===== src/rtl/lio_tx_scheduler.sv =====
// Round-robin scheduler sharing one LightIO LED encoder between NUM_REQ packet
// sources. A granted word is held on enc_data while the encoder is taken through
// reset, enabled until done (or timeout), and the source is then acknowledged.
//
// Optional build macro: LIO_TX_SRC_HEADER_EN
//   defined   - every grant sends a header word {1..1, grant_id} followed by the
//               payload word, with one ack after the payload.
//   undefined - payload only; no header state is built.
//
// state | meaning
// ------+-------------------------------------------------------------
// IDLE  | encoder held in reset, waiting for any req
// LOAD  | word latched, encoder reset held for RESET_CYCLES
// SEND  | encoder enabled, waiting for enc_done or timeout
// ACK   | one-cycle ack pulse to the granted source
// GAP   | encoder in reset for GAP_CYCLES before the next grant
module lio_tx_scheduler #(
    parameter int NUM_REQ        = 4,
    parameter int PACKET_SIZE    = 8,
    parameter int RESET_CYCLES   = 2,
    parameter int GAP_CYCLES     = 4,
    parameter int TIMEOUT_CYCLES = 1024
) (
    input  logic                           clock,
    input  logic                           reset,
    input  logic [NUM_REQ-1:0]             req,
    input  logic [NUM_REQ*PACKET_SIZE-1:0] req_data,
    output logic [NUM_REQ-1:0]             ack,
    output logic [2:0]                     grant_id,
    output logic                           busy,
    output logic                           timeout_err,
    output logic                           enc_reset,
    output logic                           enc_enable,
    output logic [PACKET_SIZE-1:0]         enc_data,
    input  logic                           enc_done
);

    typedef enum logic [2:0] {
        S_IDLE,
        S_LOAD,
        S_SEND,
        S_ACK,
        S_GAP
    } state_t;

    // One shared down-counter covers the reset hold, send timeout and gap.
    localparam int CNT_MAX_A = (TIMEOUT_CYCLES > RESET_CYCLES) ? TIMEOUT_CYCLES : RESET_CYCLES;
    localparam int CNT_MAX   = (CNT_MAX_A > GAP_CYCLES) ? CNT_MAX_A : GAP_CYCLES;
    localparam int CNT_W     = $clog2(CNT_MAX + 1);

    localparam logic [CNT_W-1:0] RESET_LOAD   = CNT_W'(RESET_CYCLES - 1);
    localparam logic [CNT_W-1:0] TIMEOUT_LOAD = CNT_W'(TIMEOUT_CYCLES - 1);
    localparam logic [CNT_W-1:0] GAP_LOAD     = (GAP_CYCLES > 0) ? CNT_W'(GAP_CYCLES - 1) : '0;

    state_t                 state;
    state_t                 state_nxt;
    logic [CNT_W-1:0]       cnt;
    logic [2:0]             rr_last;
    logic                   any_req;
    logic [2:0]             pick_id;
    logic [PACKET_SIZE-1:0] pick_word;
    logic [NUM_REQ-1:0]     req_sh;
    int                     cand;
    logic                   cnt_zero;

`ifdef LIO_TX_SRC_HEADER_EN
    logic                   hdr_phase;
    logic [PACKET_SIZE-1:0] payload_q;
`endif

    assign cnt_zero = (cnt == '0);

    // Round-robin search starting just after the last served source.
    always_comb begin
        any_req = 1'b0;
        pick_id = '0;
        cand    = 0;
        req_sh  = '0;
        for (int i = 1; i <= NUM_REQ; i++) begin
            cand = int'(rr_last) + i;
            if (cand >= NUM_REQ) begin
                cand = cand - NUM_REQ;
            end
            req_sh = req >> cand;
            if (!any_req && req_sh[0]) begin
                any_req = 1'b1;
                pick_id = 3'(cand);
            end
        end
        pick_word = PACKET_SIZE'(req_data >> (int'(pick_id) * PACKET_SIZE));
    end

    // State register.
    always_ff @(posedge clock) begin
        if (reset) begin
            state <= S_IDLE;
        end else begin
            state <= state_nxt;
        end
    end

    // Next-state decode.
    always_comb begin
        state_nxt = state;
        unique case (state)
            S_IDLE: if (any_req) state_nxt = S_LOAD;
            S_LOAD: if (cnt_zero) state_nxt = S_SEND;
            S_SEND: begin
                if (enc_done) begin
`ifdef LIO_TX_SRC_HEADER_EN
                    state_nxt = hdr_phase ? S_LOAD : S_ACK;
`else
                    state_nxt = S_ACK;
`endif
                end else if (cnt_zero) begin
                    state_nxt = S_ACK;
                end
            end
            S_ACK:  state_nxt = (GAP_CYCLES == 0) ? S_IDLE : S_GAP;
            S_GAP:  if (cnt_zero) state_nxt = S_IDLE;
            default: state_nxt = S_IDLE;
        endcase
    end

    // Outputs decoded from state; encoder runs only while in SEND.
    always_comb begin
        busy       = (state != S_IDLE);
        enc_enable = (state == S_SEND);
        enc_reset  = (state != S_SEND);
        ack        = '0;
        if (state == S_ACK) begin
            ack = {{(NUM_REQ-1){1'b0}}, 1'b1} << grant_id;
        end
    end

    // Down-counter reloaded on every state entry, counting to zero inside it.
    always_ff @(posedge clock) begin
        if (reset) begin
            cnt <= '0;
        end else if (state_nxt != state) begin
            case (state_nxt)
                S_LOAD:  cnt <= RESET_LOAD;
                S_SEND:  cnt <= TIMEOUT_LOAD;
                S_GAP:   cnt <= GAP_LOAD;
                default: cnt <= '0;
            endcase
        end else if (!cnt_zero) begin
            cnt <= cnt - CNT_W'(1);
        end
    end

    // Grant bookkeeping, encoder word and sticky timeout flag.
    always_ff @(posedge clock) begin
        if (reset) begin
            grant_id    <= '0;
            rr_last     <= 3'(NUM_REQ - 1);
            enc_data    <= '0;
            timeout_err <= 1'b0;
`ifdef LIO_TX_SRC_HEADER_EN
            hdr_phase   <= 1'b0;
            payload_q   <= '0;
`endif
        end else begin
            if (state == S_IDLE && any_req) begin
                grant_id <= pick_id;
                rr_last  <= pick_id;
`ifdef LIO_TX_SRC_HEADER_EN
                enc_data  <= {{(PACKET_SIZE-3){1'b1}}, pick_id};
                payload_q <= pick_word;
                hdr_phase <= 1'b1;
`else
                enc_data <= pick_word;
`endif
            end
            if (state == S_SEND && !enc_done && cnt_zero) begin
                timeout_err <= 1'b1;
            end
`ifdef LIO_TX_SRC_HEADER_EN
            // Header finished (or timed out): payload follows only on a clean done.
            if (state == S_SEND && hdr_phase && (enc_done || cnt_zero)) begin
                hdr_phase <= 1'b0;
                if (enc_done) begin
                    enc_data <= payload_q;
                end
            end
`endif
        end
    end

endmodule


===== config.mk =====
export PLATFORM = ihp-sg13g2
export DESIGN_NAME = lio_tx_scheduler
export DESIGN_NICKNAME = d
export VERILOG_FILES = /design/src/rtl/lio_tx_scheduler.sv
export SDC_FILE = /design/constraint.sdc
export NUM_CORES = 1
export LEC_CHECK = 0
export ABC_AREA = 0
export BUFFER_PORTS_ARGS = -buffer_cell sg13g2_buf_2
export CORE_ASPECT_RATIO = 0.75
export CORE_MARGIN = 18
export CORE_UTILIZATION = 45
export CTS_BUF_LIST = sg13g2_buf_16
export DETAILED_ROUTE_END_ITERATION = 6
export PLACE_DENSITY = 0.71
export SLEW_MARGIN = 5
export SYNTH_ARGS = -nofsm -noshare
export SYNTH_HDL_FRONTEND = slang
export SYNTH_SLANG_ARGS = --single-unit
export TNS_END_PERCENT = 20

===== constraint.sdc =====
create_clock -name clock -period 3.4 [get_ports clock]
set_input_delay 0.51 -clock clock [delete_from_list [all_inputs] [get_ports clock]]
set_output_delay 0.51 -clock clock [all_outputs]
set_load 0.1 [all_outputs]

===== ihp-sg13g2_excerpts/config.mk =====
# Some lines of ihp-sg13g2/config.mk
# The design's config.mk overrides what is set with ?=.
export DONT_USE_CELLS += \
sg13g2_lgcp_1 \
sg13g2_sighold \
sg13g2_slgcp_1 \
sg13g2_dfrbp_2
export MIN_ROUTING_LAYER    ?= Metal2
export MAX_ROUTING_LAYER    ?= Metal5

===== ihp-sg13g2_excerpts/tech.lef =====
# Some lines of ihp-sg13g2/lef/sg13g2_tech.lef
LAYER Metal2
  TYPE ROUTING ;
  DIRECTION VERTICAL ;
  PITCH 0.48 ;
  WIDTH 0.20 ;
END Metal2
LAYER Metal3
  TYPE ROUTING ;
  DIRECTION HORIZONTAL ;
  PITCH 0.42 ;
  WIDTH 0.20 ;
END Metal3
LAYER Metal4
  TYPE ROUTING ;
  DIRECTION VERTICAL ;
  PITCH 0.48 ;
  WIDTH 0.20 ;
END Metal4
LAYER Metal5
  TYPE ROUTING ;
  DIRECTION HORIZONTAL ;
  PITCH 0.42 ;
  WIDTH 0.20 ;
END Metal5
# Some lines of ihp-sg13g2/lef/sg13g2_stdcell.lef
SITE CoreSite
  CLASS CORE ;
  SIZE 0.48 BY 3.78 ;
END CoreSite

===== ihp-sg13g2_excerpts/setRC.tcl =====
# Some lines of ihp-sg13g2/setRC.tcl
# kohm/um and pF/um, for estimates until the routed wires are extracted.
set_layer_rc -layer Metal2 -resistance 2.53519E-03 -capacitance 1.69121E-04
set_layer_rc -layer Metal3 -resistance 1.54329E-03 -capacitance 1.82832E-04
set_layer_rc -layer Metal4 -resistance 6.31424E-04 -capacitance 1.66454E-04
set_layer_rc -layer Metal5 -resistance 6.84051E-04 -capacitance 8.57431E-05
set_wire_rc -signal -resistance 2.07259E-03 -capacitance 1.73072E-04
set_wire_rc -clock -resistance 2.48603E-03 -capacitance 1.44812E-04

===== ihp-sg13g2_excerpts/cells.lib =====
/* Excerpt of the cell library that the flow read, with its values unchanged. Cells: for some kinds
   of gate, the type with the most instances after synthesis. Some cells of the worst setup path
   after layout are included. Some of that path's arcs have their delay table, with only the index
   points near the path's slews and loads. Where several tables fit an arc's edges, the slowest sets
   its delay; tables that set no delay on this path are left out. Further tables are examples, with
   their first few index points only. Other cells, attributes and tables are omitted. */
/* ihp-sg13g2/lib/sg13g2_stdcell_typ_1p20V_25C.lib */
library (sg13g2_stdcell_typ_1p20V_25C) {
  delay_model : table_lookup;
  capacitive_load_unit (1,pf);
  leakage_power_unit : "1pW";
  time_unit : "1ns";
  voltage_unit : "1V";
  nom_temperature : 25;
  nom_voltage : 1.2;
  operating_conditions (sg13g2_stdcell_typ_1p20V_25C) {
    process : 1;
    temperature : 25;
    voltage : 1.2;
  }
  lu_table_template (TIMING_DELAY_7x7ds1) {
    variable_1 : input_net_transition;
    variable_2 : total_output_net_capacitance;
  }
  power_lut_template (passive_POWER_7x1ds1) {
    variable_1 : input_transition_time;
  }
  cell (sg13g2_a21o_1) {
    area : 12.7008;
    pin (X) {
      direction : "output";
      function : "((A1*A2)+B1)";
      timing () {
        related_pin : "A1";
        timing_sense : positive_unate;
        timing_type : combinational;
        when : "!B1";
        cell_fall (TIMING_DELAY_7x7ds1) {
          index_1 ("0.0186, 0.0966, 0.174");
          index_2 ("0.001, 0.0234");
          values ( \
            "0.0920313, 0.15567", \
            "0.121914, 0.18623", \
            "0.142003, 0.208081" \
          );
        }
      }
    }
    pin (A1) {
      direction : "input";
      capacitance : 0.00271758;
      rise_capacitance : 0.00270998;
      fall_capacitance : 0.00272519;
    }
    pin (A2) {
      direction : "input";
      capacitance : 0.00280734;
      rise_capacitance : 0.00285139;
      fall_capacitance : 0.00276328;
    }
    pin (B1) {
      direction : "input";
      capacitance : 0.00263163;
      rise_capacitance : 0.00269596;
      fall_capacitance : 0.00256731;
    }
  }
  cell (sg13g2_a221oi_1) {
    area : 14.5152;
    cell_leakage_power : 157.856;
    pin (Y) {
      direction : "output";
      function : "!((A1*A2)+(B1*B2)+C1)";
      timing () {
        related_pin : "A2";
        timing_sense : negative_unate;
        timing_type : combinational;
        when : "(A1 * !B1 * !B2 * !C1)";
        cell_fall (TIMING_DELAY_7x7ds1) {
          index_1 ("0.174, 0.3294");
          index_2 ("0.001, 0.0234, 0.039");
          values ( \
            "0.112074, 0.226075, 0.293782", \
            "0.147756, 0.282244, 0.356759" \
          );
        }
      }
    }
    pin (A1) {
      direction : "input";
      capacitance : 0.00296655;
      rise_capacitance : 0.00294125;
      fall_capacitance : 0.00299185;
    }
    pin (A2) {
      direction : "input";
      capacitance : 0.00300247;
      rise_capacitance : 0.00305076;
      fall_capacitance : 0.00295419;
    }
    pin (B1) {
      direction : "input";
      capacitance : 0.00292453;
      rise_capacitance : 0.00291621;
      fall_capacitance : 0.00293285;
    }
    pin (B2) {
      direction : "input";
      capacitance : 0.00302059;
      rise_capacitance : 0.00308525;
      fall_capacitance : 0.00295594;
    }
    pin (C1) {
      direction : "input";
      capacitance : 0.0028559;
      rise_capacitance : 0.00293337;
      fall_capacitance : 0.00277843;
    }
  }
  cell (sg13g2_and2_1) {
    area : 9.072;
    pin (X) {
      direction : "output";
      function : "(A*B)";
      timing () {
        related_pin : "B";
        timing_sense : positive_unate;
        timing_type : combinational;
        cell_rise (TIMING_DELAY_7x7ds1) {
          index_1 ("0.0186, 0.0966, 0.174");
          index_2 ("0.001, 0.0234");
          values ( \
            "0.0708644, 0.139707", \
            "0.101782, 0.171414", \
            "0.12286, 0.19369" \
          );
        }
      }
    }
    pin (A) {
      direction : "input";
      capacitance : 0.00254256;
      rise_capacitance : 0.00254437;
      fall_capacitance : 0.00254074;
    }
    pin (B) {
      direction : "input";
      capacitance : 0.00253612;
      rise_capacitance : 0.0025895;
      fall_capacitance : 0.00248274;
    }
  }
  cell (sg13g2_buf_1) {
    area : 7.2576;
    pin (X) {
      direction : "output";
      function : "A";
      timing () {
        related_pin : "A";
        timing_sense : positive_unate;
        timing_type : combinational;
        cell_rise (TIMING_DELAY_7x7ds1) {
          index_1 ("0.0186, 0.0966, 0.174");
          index_2 ("0.0234, 0.039, 0.0648");
          values ( \
            "0.115315, 0.158891, 0.230819", \
            "0.149228, 0.192875, 0.26469", \
            "0.170779, 0.214343, 0.286279" \
          );
        }
      }
    }
    pin (A) {
      direction : "input";
      capacitance : 0.00226339;
      rise_capacitance : 0.00229273;
      fall_capacitance : 0.00223405;
    }
  }
  cell (sg13g2_buf_2) {
    area : 9.072;
    pin (X) {
      direction : "output";
      function : "A";
      timing () {
        related_pin : "A";
        timing_sense : positive_unate;
        timing_type : combinational;
        cell_rise (TIMING_DELAY_7x7ds1) {
          index_1 ("0.0186, 0.0966");
          index_2 ("0.001, 0.0468");
          values ( \
            "0.0560683, 0.126202", \
            "0.0935084, 0.164723" \
          );
        }
      }
    }
    pin (A) {
      direction : "input";
      capacitance : 0.00261926;
      rise_capacitance : 0.002663;
      fall_capacitance : 0.00257552;
    }
  }
  cell (sg13g2_dfrbpq_1) {
    area : 48.9888;
    cell_leakage_power : 510.516;
    pin (Q) {
      direction : "output";
      function : "IQ";
    }
    pin (CLK) {
      direction : "input";
      capacitance : 0.00276968;
      rise_capacitance : 0.00296935;
      fall_capacitance : 0.00253673;
      internal_power () {
        rise_power (passive_POWER_7x1ds1) {
          index_1 ("0.0186, 0.0966");
          values ( \
            "0.0110468, 0.0106605" \
          );
        }
      }
    }
    pin (D) {
      direction : "input";
      capacitance : 0.00141962;
      rise_capacitance : 0.00140953;
      fall_capacitance : 0.00142972;
    }
    pin (RESET_B) {
      direction : "input";
      capacitance : 0.00508666;
      rise_capacitance : 0.00509659;
      fall_capacitance : 0.00507838;
    }
    ff (IQ,IQN) {
      clear : "RESET_B'";
      clocked_on : "CLK";
      next_state : "D";
    }
  }
  cell (sg13g2_inv_1) {
    area : 5.4432;
    cell_leakage_power : 63.0032;
    pin (Y) {
      direction : "output";
      function : "!(A)";
    }
    pin (A) {
      direction : "input";
      capacitance : 0.00286745;
      rise_capacitance : 0.0029192;
      fall_capacitance : 0.00281571;
    }
  }
  cell (sg13g2_nand3_1) {
    area : 9.072;
    pin (Y) {
      direction : "output";
      function : "!(A*B*C)";
      timing () {
        related_pin : "B";
        timing_sense : negative_unate;
        timing_type : combinational;
        cell_rise (TIMING_DELAY_7x7ds1) {
          index_1 ("0.0186, 0.0966");
          index_2 ("0.001, 0.0234");
          values ( \
            "0.0295372, 0.0930953", \
            "0.057047, 0.136423" \
          );
        }
      }
    }
    pin (A) {
      direction : "input";
      capacitance : 0.00287977;
      rise_capacitance : 0.00291574;
      fall_capacitance : 0.0028438;
    }
    pin (B) {
      direction : "input";
      capacitance : 0.00300949;
      rise_capacitance : 0.00311491;
      fall_capacitance : 0.00290407;
    }
    pin (C) {
      direction : "input";
      capacitance : 0.00297917;
      rise_capacitance : 0.00310025;
      fall_capacitance : 0.00285809;
    }
  }
  cell (sg13g2_nor2b_1) {
    area : 9.072;
    pin (Y) {
      direction : "output";
      function : "!(A+!B_N)";
      timing () {
        related_pin : "B_N";
        timing_sense : positive_unate;
        timing_type : combinational;
        cell_rise (TIMING_DELAY_7x7ds1) {
          index_1 ("0.0186, 0.0966");
          index_2 ("0.001, 0.0234");
          values ( \
            "0.0718906, 0.203199", \
            "0.105429, 0.236985" \
          );
        }
      }
    }
    pin (A) {
      direction : "input";
      capacitance : 0.00292348;
      rise_capacitance : 0.00299738;
      fall_capacitance : 0.00284958;
    }
    pin (B_N) {
      direction : "input";
      capacitance : 0.00226593;
      rise_capacitance : 0.00229613;
      fall_capacitance : 0.00223574;
    }
  }
  cell (sg13g2_o21ai_1) {
    area : 9.072;
    cell_leakage_power : 126.64;
    pin (Y) {
      direction : "output";
      function : "!((A1+A2)*B1)";
    }
    pin (A1) {
      direction : "input";
      capacitance : 0.00337155;
      rise_capacitance : 0.00346418;
      fall_capacitance : 0.00327892;
    }
    pin (A2) {
      direction : "input";
      capacitance : 0.0033406;
      rise_capacitance : 0.00352754;
      fall_capacitance : 0.00315366;
    }
    pin (B1) {
      direction : "input";
      capacitance : 0.00320963;
      rise_capacitance : 0.00329962;
      fall_capacitance : 0.00311964;
    }
  }
}

## Use of the excerpt's cells after synthesis

Cells by type:

| cell | count | total area (sq um) |
|---|---|---|
| a221oi_1 | 34 | 493.5 |
| dfrbpq_1 | 27 | 1322.7 |
| o21ai_1 | 27 | 244.9 |
| inv_1 | 24 | 130.6 |
| a21o_1 | 21 | 266.7 |
| nor2b_1 | 21 | 190.5 |
| buf_1 | 21 | 152.4 |
| nand3_1 | 18 | 163.3 |
| buf_2 | 4 | 36.3 |
| and2_1 | 2 | 18.1 |
| types not in the excerpt (20) | 99 | 1066.9 |
| total | 298 | 4086.0 |

## Slew, load and delay along the final worst setup path

With extracted wires. A load is pins plus wire; the timer also models wire resistance, so a delay can differ from the table's value at that load.

| start of the path | value |
|---|---|
| kind | input -> register |
| arrival at the input port | 0.5100 ns |

Arc by arc:

| cell | pins | transitions | wire delay to the input (ns) | input slew (ns) | fanout | output load (pF) | arc delay (ns) |
|---|---|---|---|---|---|---|---|
| buf_2 | A->X | rise->rise | 0.0000 | 0.0001 | 5 | 0.0211 | 0.0777 |
| nor2b_1 | B_N->Y | rise->rise | 0.0001 | 0.0521 | 5 | 0.0176 | 0.1838 |
| and2_1 | B->X | rise->rise | 0.0001 | 0.1605 | 3 | 0.0159 | 0.1659 |
| buf_1 | A->X | rise->rise | 0.0002 | 0.0766 | 8 | 0.0364 | 0.1768 |
| buf_1 | A->X | rise->rise | 0.0002 | 0.1538 | 8 | 0.0416 | 0.2156 |
| a221oi_1 | A2->Y | rise->fall | 0.0003 | 0.1750 | 1 | 0.0059 | 0.1373 |
| a21o_1 | A1->X | fall->fall | 0.0000 | 0.0970 | 1 | 0.0076 | 0.1410 |
| nand3_1 | B->Y | fall->rise | 0.0001 | 0.0460 | 1 | 0.0030 | 0.0453 |

| end of the path | value |
|---|---|
| arrival time | 1.6546 ns |
| data required time | 3.4146 ns |
| setup slack | 1.7600 ns |

==> results.tsv <==
metric	value	unit
status	finished, final reports clean	
Min Hold Slack	0.299	ns
DP HPWL	7.46	mm
vias in the first global route	2419	
crit end category	flip-flop	
Max-Cap Viols	0	
fin crit share	48.2	%
first-pass GRT wire length	14.3	mm
worst setup margin	1.76	ns
CTS Hold Buffers Added	0	
I/O Pins	58	
Yosys reg bits	27	
Antenna diodes	0	
sequential element share of the synthesized area	32.4	%
Die ar.	17300	um^2
grt Metal2 use	16.1	%
Worst Hold Class	flip-flop to flip-flop	
fillcell total	515	
Max Freq	610	MHz
Final ANT Viol Nets	0	
GR Overflow Total	0	
CTS HTree Levels	2	
clock root cell	buf_16	
drt first pass iters	5	
PortBufs	56	
maximum buffer depth of the clock tree	2	
Clk Latency, worst-skew pair	0.13	ns
crit-path max FO	8	
Final GP Congestion	0.534	
clock-pin slew on the worst setup and hold paths	0.02	ns
post-synthesis cell area	4090	um^2
Setup CP Type	input pin to flip-flop	
core area	8690	um^2
commonest non-fill, non-tap cells in the layout	buf_2, a221oi_1, buf_1	
Iteration-0 DRC Markers	160	
Setup WS pre-CTS	1.64	ns
Die W	146	um
post-synth cell types	30	
Leak	0.251	uW
cell area after layout	5010	um^2
Setup TNS Final	0	ns
Fin. Hold Viols	0	
Post-CTS Setup Inserts	0	
Final Max Tran Viols	0	
total track usage	7.04	%
Top Usage Layer GRT	Metal2	
most common cell after layout, fill and taps aside	buf_2	
Slew HR	83.7	%
Die Ht	119	um
Num CTS Buffers	5	
cells after synthesis	298	
nets	428	
vias per cell	6.05	
Metal3 Usage GRT	12.5	%
Metal4 usage	0	%
area of placed instances	4770	um^2
RSZ-0062 raised after global routing	no	
row count	21	
placed cell count	382	
Worst-Margin Slew	0.409	ns
largest net degree at the start of global routing	9	
# resized after CTS	0	
Starting Density	47.0	%
Mapped Avg Cell Area	13.7	um^2
drt wl/cell	23.2	um
setup violators final	0	
Finished Layout Cells	388	
post-route minimum period	1.64	ns
Remaining DRCs	0	
CTS tree	done	
Worst EP required	3.41	ns
Max IR drop VDD	4.30	mV
clock sink count	27	
Setup Skew	0.00128	ns
Routed Wire Length	9.02	mm
initial antenna violation count	0	
Critical Path AT	1.65	ns
Primary FF master, synth	dfrbpq_1	
# Taps	0	
pwr dens	380	nW/um^2
CP startpoint kind	input pin	
Area Growth Syn to Fin	22.5	%
max-fanout violation count	0	
routed vias	2346	
share of cells above drive strength 1	16.8	%
YS warnings	1	
## worst paths after layout
| check | from | cells past startpoint | slack (ns) | endpoint |
|---|---|---|---|---|
| max | req[3] | 8 | 1.76 | enc_data[1]$_SDFFE_PP0P_ |
| min reg2reg | cnt[10]$_SDFFE_PP0P_ | 2 | 0.30 | cnt[10]$_SDFFE_PP0P_ |
| min | cnt[10]$_SDFFE_PP0P_ | 2 | 0.30 | cnt[10]$_SDFFE_PP0P_ |
| max reg2reg | cnt[0]$_SDFFE_PP0P_ | 5 | 1.92 | cnt[0]$_SDFFE_PP0P_ |
## routing by layer
| layer | part of all wire, % | routed length [um] | up-vias |
|---|---|---|---|
| Metal1 | - | - | 1260 |
| Metal4 | 1.8 | 161 | 0 |
| Metal5 | 0 | 0 | - |
| Metal3 | 48 | 4360 | 47 |
| Metal2 | 50 | 4500 | 1039 |
## report_power, final
part,internal (uW),total (uW),switching (uW)
sequential,592,654,61.7
combinational,298,942,644
clock,215,305,89.6
## flip-flops by register name, indices dropped and copies added, names as in the netlist
signal and cells:
state 3, timeout_err 1, grant_id 2, cnt 11, enc_data 8, rr_last 2
## critical path, cell delays in order
cell	delay, ns
buf_2	0.08
nor2b_1	0.18
and2_1	0.17
buf_1	0.18
buf_1	0.22
a221oi_1	0.14
a21o_1	0.14
nand3_1	0.05
## cell families after synthesis
group                     Yosys count  share of synthesized area [%]
AOI/OAI and AO/OA                  89                           26.2
xor gates and xnor gates            6                           2.13
buffers and inverters              50                           8.39
DFF                                27                           32.4
and+or+nand+nor                   121                           29.3
other                               2                          0.355
muxes                               3                           1.33
## area by class of cell
type,count,area (um^2),share of cell area [%]
clock buffer,5,227,4.53
clock inverter,1,5.44,0.109
inverter,24,131,2.61
multi-input combinational,219,2410,48.1
sequential,27,1320,26.4
tie,28,203,4.06
timing repair buffer,84,711,14.2
## synth_stat cells (7+ instances only)
cell type | number | area share [%]
a221oi_1 | 34 | 12
dfrbpq_1 | 27 | 32
o21ai_1 | 27 | 6.0
inv_1 | 24 | 3.2
a21o_1 | 21 | 6.5
buf_1 | 21 | 3.7
nor2b_1 | 21 | 4.7
nand3_1 | 18 | 4.0
and3_1 | 17 | 5.3
nor3_1 | 17 | 3.8
nor2_1 | 13 | 2.3
nand2b_1 | 9 | 2.0
a21oi_1 | 7 | 1.6
## through the flow
step | power, uW | utilization (%)
finish | 1900 | 57.6
floorplan | 1390 | -
global placement | 1580 | 54.9
detailed placement | 1590 | 54.9
CTS | 1900 | 57.6
global route | 2000 | 57.6
(Power assumes the default switching activity.)
